[config.mk]
export PLATFORM = ihp-sg13g2
export DESIGN_NAME = pc_fetch_sequencer
export DESIGN_NICKNAME = d
export VERILOG_FILES = /design/src/rtl/pc_fetch_sequencer.sv
export SDC_FILE = /design/constraint.sdc
export NUM_CORES = 1
export LEC_CHECK = 0
export BUFFER_PORTS_ARGS = -buffer_cell sg13g2_buf_2
export CORE_MARGIN = 22
export CORE_UTILIZATION = 50
export DETAILED_ROUTE_END_ITERATION = 12
export PLACE_DENSITY = 0.8
export SKIP_CTS_REPAIR_TIMING = 1
export SYNTH_ARGS = -nofsm -noshare
export SYNTH_HDL_FRONTEND = slang
export SYNTH_SLANG_ARGS = --single-unit
[constraint.sdc]
create_clock -name clk -period 2.95 [get_ports clk]
set_input_delay 0.4425 -clock clk [delete_from_list [all_inputs] [get_ports clk]]
set_output_delay 0.4425 -clock clk [all_outputs]
set_load 0.01 [all_outputs]
[src/rtl/pc_fetch_sequencer.sv]
// Program-counter and instruction-fetch sequencer: owns the architectural PC,
// issues fetches to instruction memory and presents one instruction at a time.
module pc_fetch_sequencer #(
   parameter int unsigned     XLEN     = 64,
   parameter logic [XLEN-1:0] RESET_PC = 64'h0,
   parameter int unsigned     ILEN     = 32
) (
   input  logic            clk,
   input  logic            reset,
   input  logic [XLEN-1:0] branchTarget,
   input  logic            branchTaken,
   input  logic            stall,
   input  logic            haltReq,
   output logic            imemReq,
   output logic [XLEN-1:0] imemAddr,
   input  logic            imemReady,
   input  logic [ILEN-1:0] imemData,
   output logic            instrValid,
   output logic [ILEN-1:0] instrOut,
   output logic [XLEN-1:0] PC,
   output logic            halted,
   output logic            fault
);

   typedef enum logic [2:0] {
      BOOT  = 3'd0,
      REQ   = 3'd1,
      WAIT  = 3'd2,
      ISSUE = 3'd3,
      HALT  = 3'd4,
      FAULT = 3'd5
   } state_t;

   localparam logic [XLEN-1:0] PC_STEP = XLEN'(64'd4);

   state_t          state_r;
   logic [XLEN-1:0] pc_r;
   logic [ILEN-1:0] instr_r;
   logic            req_r;
   logic            valid_r;
   logic            halted_r;
   logic            fault_r;
   logic            misaligned_s;

   assign misaligned_s = (branchTarget[1:0] != 2'b00);

   // Fetch FSM; every status output is a register updated with the state.
   always_ff @(posedge clk or posedge reset) begin
      if (reset) begin
         state_r  <= BOOT;
         pc_r     <= RESET_PC;
         instr_r  <= '0;
         req_r    <= 1'b0;
         valid_r  <= 1'b0;
         halted_r <= 1'b0;
         fault_r  <= 1'b0;
      end else begin
         case (state_r)
            BOOT: begin
               state_r <= REQ;
               req_r   <= 1'b1;
            end
            REQ, WAIT: begin
               if (imemReady) begin
                  instr_r <= imemData;
                  req_r   <= 1'b0;
                  valid_r <= 1'b1;
                  state_r <= ISSUE;
               end else begin
                  state_r <= WAIT;
               end
            end
            ISSUE: begin
               if (stall) begin
                  state_r <= ISSUE;
               end else if (haltReq) begin
                  valid_r  <= 1'b0;
                  halted_r <= 1'b1;
                  state_r  <= HALT;
               end else if (branchTaken && misaligned_s) begin
                  valid_r <= 1'b0;
                  fault_r <= 1'b1;
                  state_r <= FAULT;
               end else if (branchTaken) begin
                  pc_r    <= branchTarget;
                  valid_r <= 1'b0;
                  req_r   <= 1'b1;
                  state_r <= REQ;
               end else begin
                  // Unsigned add wraps naturally at 2^XLEN.
                  pc_r    <= pc_r + PC_STEP;
                  valid_r <= 1'b0;
                  req_r   <= 1'b1;
                  state_r <= REQ;
               end
            end
            HALT: begin
               state_r <= HALT;
            end
            FAULT: begin
               state_r <= FAULT;
            end
            default: begin
               state_r  <= BOOT;
               req_r    <= 1'b0;
               valid_r  <= 1'b0;
               halted_r <= 1'b0;
               fault_r  <= 1'b0;
            end
         endcase
      end
   end

   assign PC         = pc_r;
   assign imemAddr   = pc_r;
   assign imemReq    = req_r;
   assign instrValid = valid_r;
   assign instrOut   = instr_r;
   assign halted     = halted_r;
   assign fault      = fault_r;

endmodule

==> results of run 1 <==
==> worst max-delay path, delay by kind of cell, from the launching register on <==
kind / cells / cell delay, ns
buffers and inverters: 1 / 0.18
muxes: 1 / 0.23
and+or+nand+nor: 5 / 1.29
DFF: 1 / 0.24
==> power by group <==
part | total, W | internal [W] | switching, W
Sequential | 0.00311 | 0.00270 | 0.000411
Clock | 0.00124 | 0.000821 | 0.000415
Combinational | 0.00186 | 0.000918 | 0.000939
==> final timing paths <==
| kind | end | cells after the start |
|---|---|---|
| worst min register to register | PC[0] | 1 |
| max in group asynchronous | PC[9] | 5 |
| worst max register to register | PC[59] | 7 |
| worst max-delay path | PC[59] | 7 |
| min in group asynchronous | instrOut[1] | 2 |
| worst min-delay path | PC[0] | 1 |
==> synthesized netlist by cell type, drive strengths merged, types with 13 or more instances <==
library cell / n
dfrbpq: 103
a22oi: 29
nand4: 21
inv: 33
nor2: 41
nor3: 25
o21ai: 83
nor4: 15
a221oi: 13
mux2: 33
a21oi: 40
buf: 119
nand2: 37
nand2b: 29
nand3: 32
==> stage by stage <==
step           setup WS (ns)  hold slack [ns]  power, W  cell area, sq um  cells
6_report               0.887            0.288   0.00620             13700    962
3_3_place_gp            1.05            0.274   0.00494             12900    936
4_1_cts                0.952            0.292   0.00625             13700    962
2_1_floorplan          0.528            0.287   0.00408             10900    714
5_1_grt                0.793            0.307   0.00652             13700    962
3_5_place_dp           0.947            0.282   0.00500             12900    936
==> logic make-up after synthesis <==
kind of cell | count (synthesis)
multiplexers | 33
AND/OR/NAND/NOR | 248
buffers and inverters | 152
XOR/XNOR | 1
AO/OA/AOI/OAI | 177
flip-flops | 103
==> registers in the layout, summed over array words and instances, names as in the netlist <==
signal,count
PC,64
instrValid,1
imemReq,1
instrOut,32
fault,1
state_r,3
halted,1
==> layout make-up <==
class / instances / area share
inverter: 33 / 0.0131
sequential: 103 / 0.368
clock buffer: 17 / 0.0546
clock inverter: 9 / 0.00357
timing repair buffer: 341 / 0.216
multi-input combinational: 459 / 0.345
==> metal layers <==
layer	wire length, um	track usage	part of all wire	vias to the layer above
Metal1	-	-	-	3052
Metal2	16400	0.277	0.56	2826
Metal3	12100	0.151	0.42	122
Metal4	653	0.00147	0.022	0
Metal5	0	0	0	-
==> results.md, run 1 <==
- Simple-gate share of the synthesized area: 0.216
- Critical path data arrival time: 2.24 ns
- Antenna violations before repair: 0
- Vias per inst: 6.24
- Unrepaired setup endpoints after global routing: false
- Netlist cell types: 29
- Highest-delay cell along the critical path: or4_1
- Most frequent cells in the layout: buf_2, dfrbpq_1, o21ai_1
- Well tap count: 0
- CTS tree: done
- Share of layout cells above drive strength 1: 0.299
- Setup TNS: 0 ns
- CP cell instances: nand3_1, or4_1, or4_1, buf_1, nor4_1, mux2_1, nand3_1
- Worst Tran Pin Value: 0.528 ns
- Crit path kind: flop to flop
- Final Cycle Share: 0.699
- Synth Cell Area: 10900 sq um
- CP Launch Point: PC[7]
- Dpl hpwl: 23.6 mm
- TritonRoute pass-1 iters: 5
- Max-slew violation count: 0
- Post-route minimum period: 2.06 ns
- Fmax: 485 MHz
- DR vias: 6000
- Final Hold Viols: 0
- Area growth, synth to finish: 26.4%
- Register area: 5050 sq um
- Worst Setup End Kind: flop
- Syn Nets: 816
- Congestion Overflow GR: 0
- Hold Startpoint: PC[0]
- Status: complete, but fails checks
- CTS sink cnt: 103
- Htree depth: 4
- Final setup viols: 0
- Avg Cell Area, Syn: 15.2 sq um
- Multi-input gate area: 4730 sq um
- Die ar.: 36600 sq um
- Worst skew pair latency: 0.30 ns
- I/O pin count: 266
- Worst path required time: 3.13 ns
- Lkg Pwr: 551 nW
- Diode count: 0
- Layout net count: 1057
- Vias in the first global route: 5892
- Initial Utilization: 0.515
- Crit-path max FO: 8
- Fill count: 1086
- Post-synth top area share: 0.465
- Core footprint: 21100 sq um
- Max-fanout violation count: 1
- Top cells by area, synth: dfrbpq_1, buf_1, o21ai_1
- PwrDens: 452 nW/um^2
- Clk_skew: 0.00435 ns
- CTS buffer count: 17
- Initial DRC Count: 393
- Reg clk slew, reported paths: 0.03 ns
- Post-synthesis mux area share: 0.0552
- Xor and xnor area share after synthesis: 0.00134
- Synth Flop Type: dfrbpq_1
- MaxCap Viol Count: 0
- Wire length per cell: 30.3 um
- DRT Wirelength: 29.1 mm
- Port-buffer cells: 265
- Hold crit path type: flop to flop
- Reg2reg setup slack: 0.89 ns
- DRC Markers: 0
- Fin util: 0.650
- Sequential share of the synthesized area: 0.465
- Most common cell after layout, fill and taps aside: buf_2
- YS warnings: 1
- Antenna Violating Nets Remaining: 0
- Synthesized flop and latch total: 103
- Post-synthesis compound-gate area fraction: 0.163
- RePlAce Congestion: 0.582
- Die H: 191 um
- Post-Synthesis Cells: 714
- Die width: 191 um
- Root Buffer: buf_8
- Overall global routing resource usage: 0.104
- Setup crit start kind: flop
- Cell taking the most area after synthesis: dfrbpq_1
- Max Buffers Root-to-Sink: 2
- Slew HR: 0.789
- First-pass GRT wire length: 43.2 mm
- Worst stage delay on the critical path: 0.37 ns
- Failing checks: max-fanout violations
- Row count: 38
- Largest net degree at the start of global routing: 17
- Reg2reg start: PC[7]
- Main combinational cell family by area after synthesis: simple AND/OR/NAND/NOR gates
- VDD IR max: 5.39 mV
(Power assumes the default switching activity.)
==> run 2, diff against run 1 <==
- ABC_AREA: default -> 1
- CORE_UTILIZATION: 50 -> 49
- clock period: 2.95 -> 2.05 ns (I/O delays scaled with it)
==> run 2 against run 1 <==
  * The flow still finishes with violations (max-fanout violations)
  * Combinational power is 49% higher
  * Critical endpoint is now PC[55]
  * Synthesized area is 8.5% lower
  * Worst hold slack worse by 0.11 ns
  * Sequential power is 45% higher
  * Critical path depth is 6 higher
  * Largest power group unchanged
  * Non-clock buffer count is 2 higher
  * Cell area is 4.3% lower
==> results.md, run 2 <==
- Slew HR: 0.840
- Die H: 186 um
- Synth Cell Area: 9940 sq um
- Fmax: 494 MHz
- Buf/Inv on CP: 1
- Cell taking the most area after synthesis: dfrbpq_1
- Worst skew pair latency: 0.29 ns
- Top cells by area, synth: dfrbpq_1, buf_1, nand2_1
- Congestion Overflow GR: 0
- Max-fanout violation count: 1
- Failing checks: max-fanout violations
- Vias per inst: 5.70
- Max reg flops: 64
- Synth Flop Type: dfrbpq_1
- Root Buffer: buf_8
- Metal2 WL: 14.7 mm
- Worst stage delay on the critical path: 0.22 ns
- Setup TNS: 0 ns
- CP cell instances: nand2_2, nor3_2, nand4_1, nor3_2, nand4_1, nor3_2, buf_8, nand3_1, nor3_2, nand3_1, nand2b_1, nand3_1, nand2_1
- Antenna violations before repair: 0
- DRC Markers: 0
- Reg2reg start: PC[2]
- DRT Wirelength: 26.4 mm
- Diode count: 0
- Worst path required time: 2.22 ns
- Reg2reg end: PC[55]
- Initial Utilization: 0.500
- Die ar.: 34700 sq um
- RePlAce Congestion: 0.585
- DR vias: 5350
- YS warnings: 1
- VDD IR max: 10.1 mV
- CTS tree: done
- Sequential share of the synthesized area: 0.508
- Layout net count: 1033
- Worst Tran Pin Value: 0.400 ns
- Well tap count: 0
- Hold Startpoint: branchTarget[15]
- Clk_skew: 0.0100 ns
- Post-route minimum period: 2.02 ns
- MaxCap Viol Count: 0
- Unrepaired setup endpoints after global routing: true
- Avg Cell Area, Syn: 15.1 sq um
- Core footprint: 19900 sq um
- Post-synth top area share: 0.508
- Max-slew violation count: 0
- Overall global routing resource usage: 0.0972
- Critical path data arrival time: 2.19 ns
- CTS buffer count: 17
- Highest-delay cell along the critical path: nor3_2
- Fill count: 1025
- Worst Setup End Kind: flop
- Most common cell in the netlist: dfrbpq_1
- Crit path kind: flop to flop
- Row count: 37
- Area growth, synth to finish: 32.2%
- Die width: 186 um
- Htree depth: 4
- Design Power: 0.00907 W
- CTS sink cnt: 103
- Final Cycle Share: 0.987
- Final Hold Viols: 0
- Post-Synthesis Cells: 659
- TritonRoute pass-1 iters: 5
- Dpl hpwl: 21.6 mm
- Routed length on Metal4: 737 um
- Vias in the first global route: 5378
- Setup crit start kind: flop
- PwrDens: 690 nW/um^2
- Port-buffer cells: 265
- Top cells by count, synth: dfrbpq_1, buf_1, nand2_1, inv_1, a22oi_1
- Hold Path Sink: PC[15]
- Netlist cell types: 23
- Most frequent cells in the layout: buf_2, dfrbpq_1, nand2_1
- Crit-path max FO: 6
- Status: complete, but fails checks
- Hold path depth: 3
- Hold WS: 0.182 ns
- Initial DRC Count: 237
- Syn Nets: 761
- CP delay by family, top: simple AND/OR/NAND/NOR gates
- Largest net degree at the start of global routing: 17
- Max Buffers Root-to-Sink: 2
- Synthesized flop and latch total: 103
- Reg clk slew, reported paths: 0.03 ns
- Lkg Pwr: 514 nW
- Routed wl Metal3: 11.0 mm
- Reg2Reg Depth: 13
- Reg2reg setup slack: 0.03 ns
- CP dominant cell by count: nor3_2
- Hold crit path type: input port to flop
- Wire length per cell: 28.2 um
- Final setup viols: 0
- Share of layout cells above drive strength 1: 0.329
- I/O pin count: 266
- Most common cell after layout, fill and taps aside: buf_2
- Antenna Violating Nets Remaining: 0
- First-pass GRT wire length: 37.8 mm
==> run 2: changes by cell type in the layout (fill, tap and decap cells not counted), sizes merged, moves of 12 or more <==
cell,previous run,this run
nand3,32,49
a21o,12,0
nand2,37,91
a22oi,29,55
inv,42,87
o21ai,83,53
nand2b,29,14
a21oi,40,18
nand4,21,7
==> run 2: cell type report <==
cell class | instances | area (sq um) | area share
Sequential cell | 103 | 5050 | 0.384
Clock buffer | 17 | 749 | 0.0571
Timing Repair Buffer | 343 | 3040 | 0.231
Multi-Input combinational cell | 388 | 3820 | 0.291
Inverter | 78 | 430 | 0.0327
Clock inverter | 9 | 49.0 | 0.00373
==> run 2: per-stage QoR <==
| step | instance area, sq um | instances | utilization | worst slack (ns) |
|---|---|---|---|---|
| 2_1_floorplan | 9940 | 659 | - | 0.164 |
| 3_3_place_gp | 12100 | 892 | 0.611 | 0.0329 |
| 3_5_place_dp | 12100 | 892 | 0.611 | -0.138 |
| 4_1_cts | 12900 | 918 | 0.651 | -0.144 |
| 5_1_grt | 13100 | 938 | 0.661 | -0.103 |
| 6_report | 13100 | 938 | 0.661 | 0.0265 |
==> run 2: cell families after synthesis <==
logic type             share of synthesized area
multiplexers                              0.0584
XOR/XNOR                                 0.00584
flip-flops                                 0.508
AND/OR/NAND/NOR                            0.191
buffers and inverters                      0.109
AO/OA/AOI/OAI                              0.128
==> run 2: worst max path at each step <==
stage | start | end | depth (start not counted)
after floorplan | PC[2] | PC[45] | 13
after global placement | PC[2] | PC[58] | 12
after detailed placement | PC[2] | PC[58] | 12
after CTS | PC[2] | PC[45] | 12
after global routing | PC[2] | PC[49] | 14
final | PC[2] | PC[55] | 13
==> run 2: layer usage <==
metal   track usage  share of wire  vias up
Metal1            -              -     2798
Metal2        0.250           0.56     2451
Metal3        0.147           0.41       99
Metal4      0.00369          0.028        2
Metal5            0        0.00019        -
==> run 2: where the power goes <==
group | internal, W | total [W] | switching (W)
logic | 0.00135 | 0.00277 | 0.00142
clock network | 0.00118 | 0.00177 | 0.000591
registers | 0.00397 | 0.00452 | 0.000554
==> run 2: tightest hold or removal path, stage by stage <==
cell and delay [ns]:
buf_2 0.06, nand2_1 0.04, o21ai_1 0.04
==> run 3, diff against run 2 <==
- RECOVER_POWER: default -> 100
==> run 3 against run 2 <==
  * The flow still finishes with violations (max-fanout violations)
  * Clock power hardly changed
  * Register-to-register slack gained 0.02 ns
  * Sequential share of layout area rose by 0.27 points
  * Worst hold slack worse by 0.0012 ns
  * Clock-buffer cell count stayed put
  * Wire length is 0.29% lower
  * Via count hardly changed
  * Die area unchanged
  * Setup slack improved by 0.017 ns
  * Global-route usage unchanged
==> results.md, run 3 (synthesis results as in run 2) <==
- Max Buffers Root-to-Sink: 2
- Root Buffer: buf_8
- Final worst setup slack: 0.0438 ns
- Max-fanout violation count: 1
- Wire length per cell: 28.1 um
- Well tap count: 0
- Largest net degree at the start of global routing: 17
- First-pass GRT wire length: 37.8 mm
- Die width: 186 um
- Core footprint: 19900 sq um
- Reg clk slew, reported paths: 0.03 ns
- Worst Tran Pin Value: 0.404 ns
- Max reg flops: 64
- Die H: 186 um
- VDD IR max: 10.1 mV
- CP dominant cell by count: nor3_2
- Fill count: 1042
- Antenna Violating Nets Remaining: 0
- Die ar.: 34700 sq um
- Worst stage delay on the critical path: 0.22 ns
- Layout net count: 1033
- Vias per inst: 5.71
- Worst path required time: 2.22 ns
- Failing checks: max-fanout violations
- DR vias: 5353
- Dpl hpwl: 21.6 mm
- PwrDens: 688 nW/um^2
- Most common cell after layout, fill and taps aside: buf_2
- Worst Setup End Kind: flop
- Row count: 37
- Port-buffer cells: 265
- CP cell instances: nand2_2, nor3_2, nand4_1, nor3_2, nand4_1, nor3_2, buf_8, nand3_1, nor3_2, nand3_1, nand2b_1, nand3_1, nand2_1
- Overall global routing resource usage: 0.0972
- Share of layout cells above drive strength 1: 0.275
- Max-slew violation count: 0
- CTS tree: done
- Unrepaired setup endpoints after global routing: true
- I/O pin count: 266
- Critical path data arrival time: 2.18 ns
- CTS buffer count: 17
- Initial Utilization: 0.500
- DRC Markers: 0
- Final setup viols: 0
- Congestion Overflow GR: 0
- Initial DRC Count: 224
- Htree depth: 4
- Status: complete, but fails checks
- Crit path kind: flop to flop
- RePlAce Congestion: 0.585
- MaxCap Viol Count: 0
- Antenna violations before repair: 0
- Vias in the first global route: 5378
- Area growth, synth to finish: 31.3%
- Highest-delay cell along the critical path: nor3_2
- Slew HR: 0.839
- Buf/Inv on CP: 1
- TritonRoute pass-1 iters: 4
- Post-route minimum period: 2.01 ns
- Most frequent cells in the layout: buf_2, buf_1, dfrbpq_1
- Fmax: 498 MHz
- Lkg Pwr: 513 nW
- Setup crit start kind: flop
- Pre-CTS WS: -0.138 ns
- Clk_skew: 0.00903 ns
- CP delay by family, top: simple AND/OR/NAND/NOR gates
- Diode count: 0
- Final Hold Viols: 0
- DRT Wirelength: 26.3 mm
- Crit-path max FO: 6
- Worst skew pair latency: 0.29 ns
- Hold crit path type: input port to flop
- CTS sink cnt: 103
- Hold WS: 0.181 ns
- Final Cycle Share: 0.979
run 3: cell types whose count changed in the layout (fill, tap and decap cells not counted):
cell,change
buf_1,+50
inv_2,-1
buf_2,-50
inv_1,+1
run 3: cell type report:
cell class,instances,area (sq um),area share
clock buffers,17,749,0.0575
flip-flops and latches,103,5050,0.387
repair buffers,343,2950,0.226
inverters,78,428,0.0328
multi-input cells,388,3820,0.293
clock inverters,9,49.0,0.00376
run 3: layer usage:
metal   vias up  wire length, um  global-route usage
Metal1     2800                -                   -
Metal2     2439            14400               0.250
Metal3      114            11000               0.147
Metal4        0              926             0.00369
Metal5        -                0                   0
run 3: final timing paths:
path                            cells past startpoint             start      endpoint  slack, ns
worst max-delay path                               13             PC[2]        PC[55]       0.04
worst min-delay path                                3  branchTarget[15]        PC[15]       0.18
worst max register to register                     13             PC[2]        PC[55]       0.04
worst min register to register                      2            halted        halted       0.29
max in group asynchronous                           4             reset  instrOut[12]       1.12
min in group asynchronous                           2             reset        PC[14]       0.40
run 3: tightest hold or removal path: stages:
cell and delay [ns]:
buf_2 0.06, nand2_1 0.04, o21ai_1 0.04
run 3: report_power, final:
part,total [W],switching (W),internal [W]
Clock,0.00177,0.000590,0.00118
Combinational,0.00268,0.00141,0.00127
Sequential,0.00452,0.000549,0.00397
run 3: per-stage QoR:
stage               power, W  TNS, ns  cell area, sq um   util  instances
detailed placement   0.00730    -2.00             12100  0.611        892
global route         0.00943    -1.01             13000  0.656        938
finish               0.00897        0             13000  0.656        938
floorplan            0.00594        0              9940      -        659
CTS                  0.00910    -2.33             12900  0.651        918
global placement     0.00723        0             12100  0.611        892
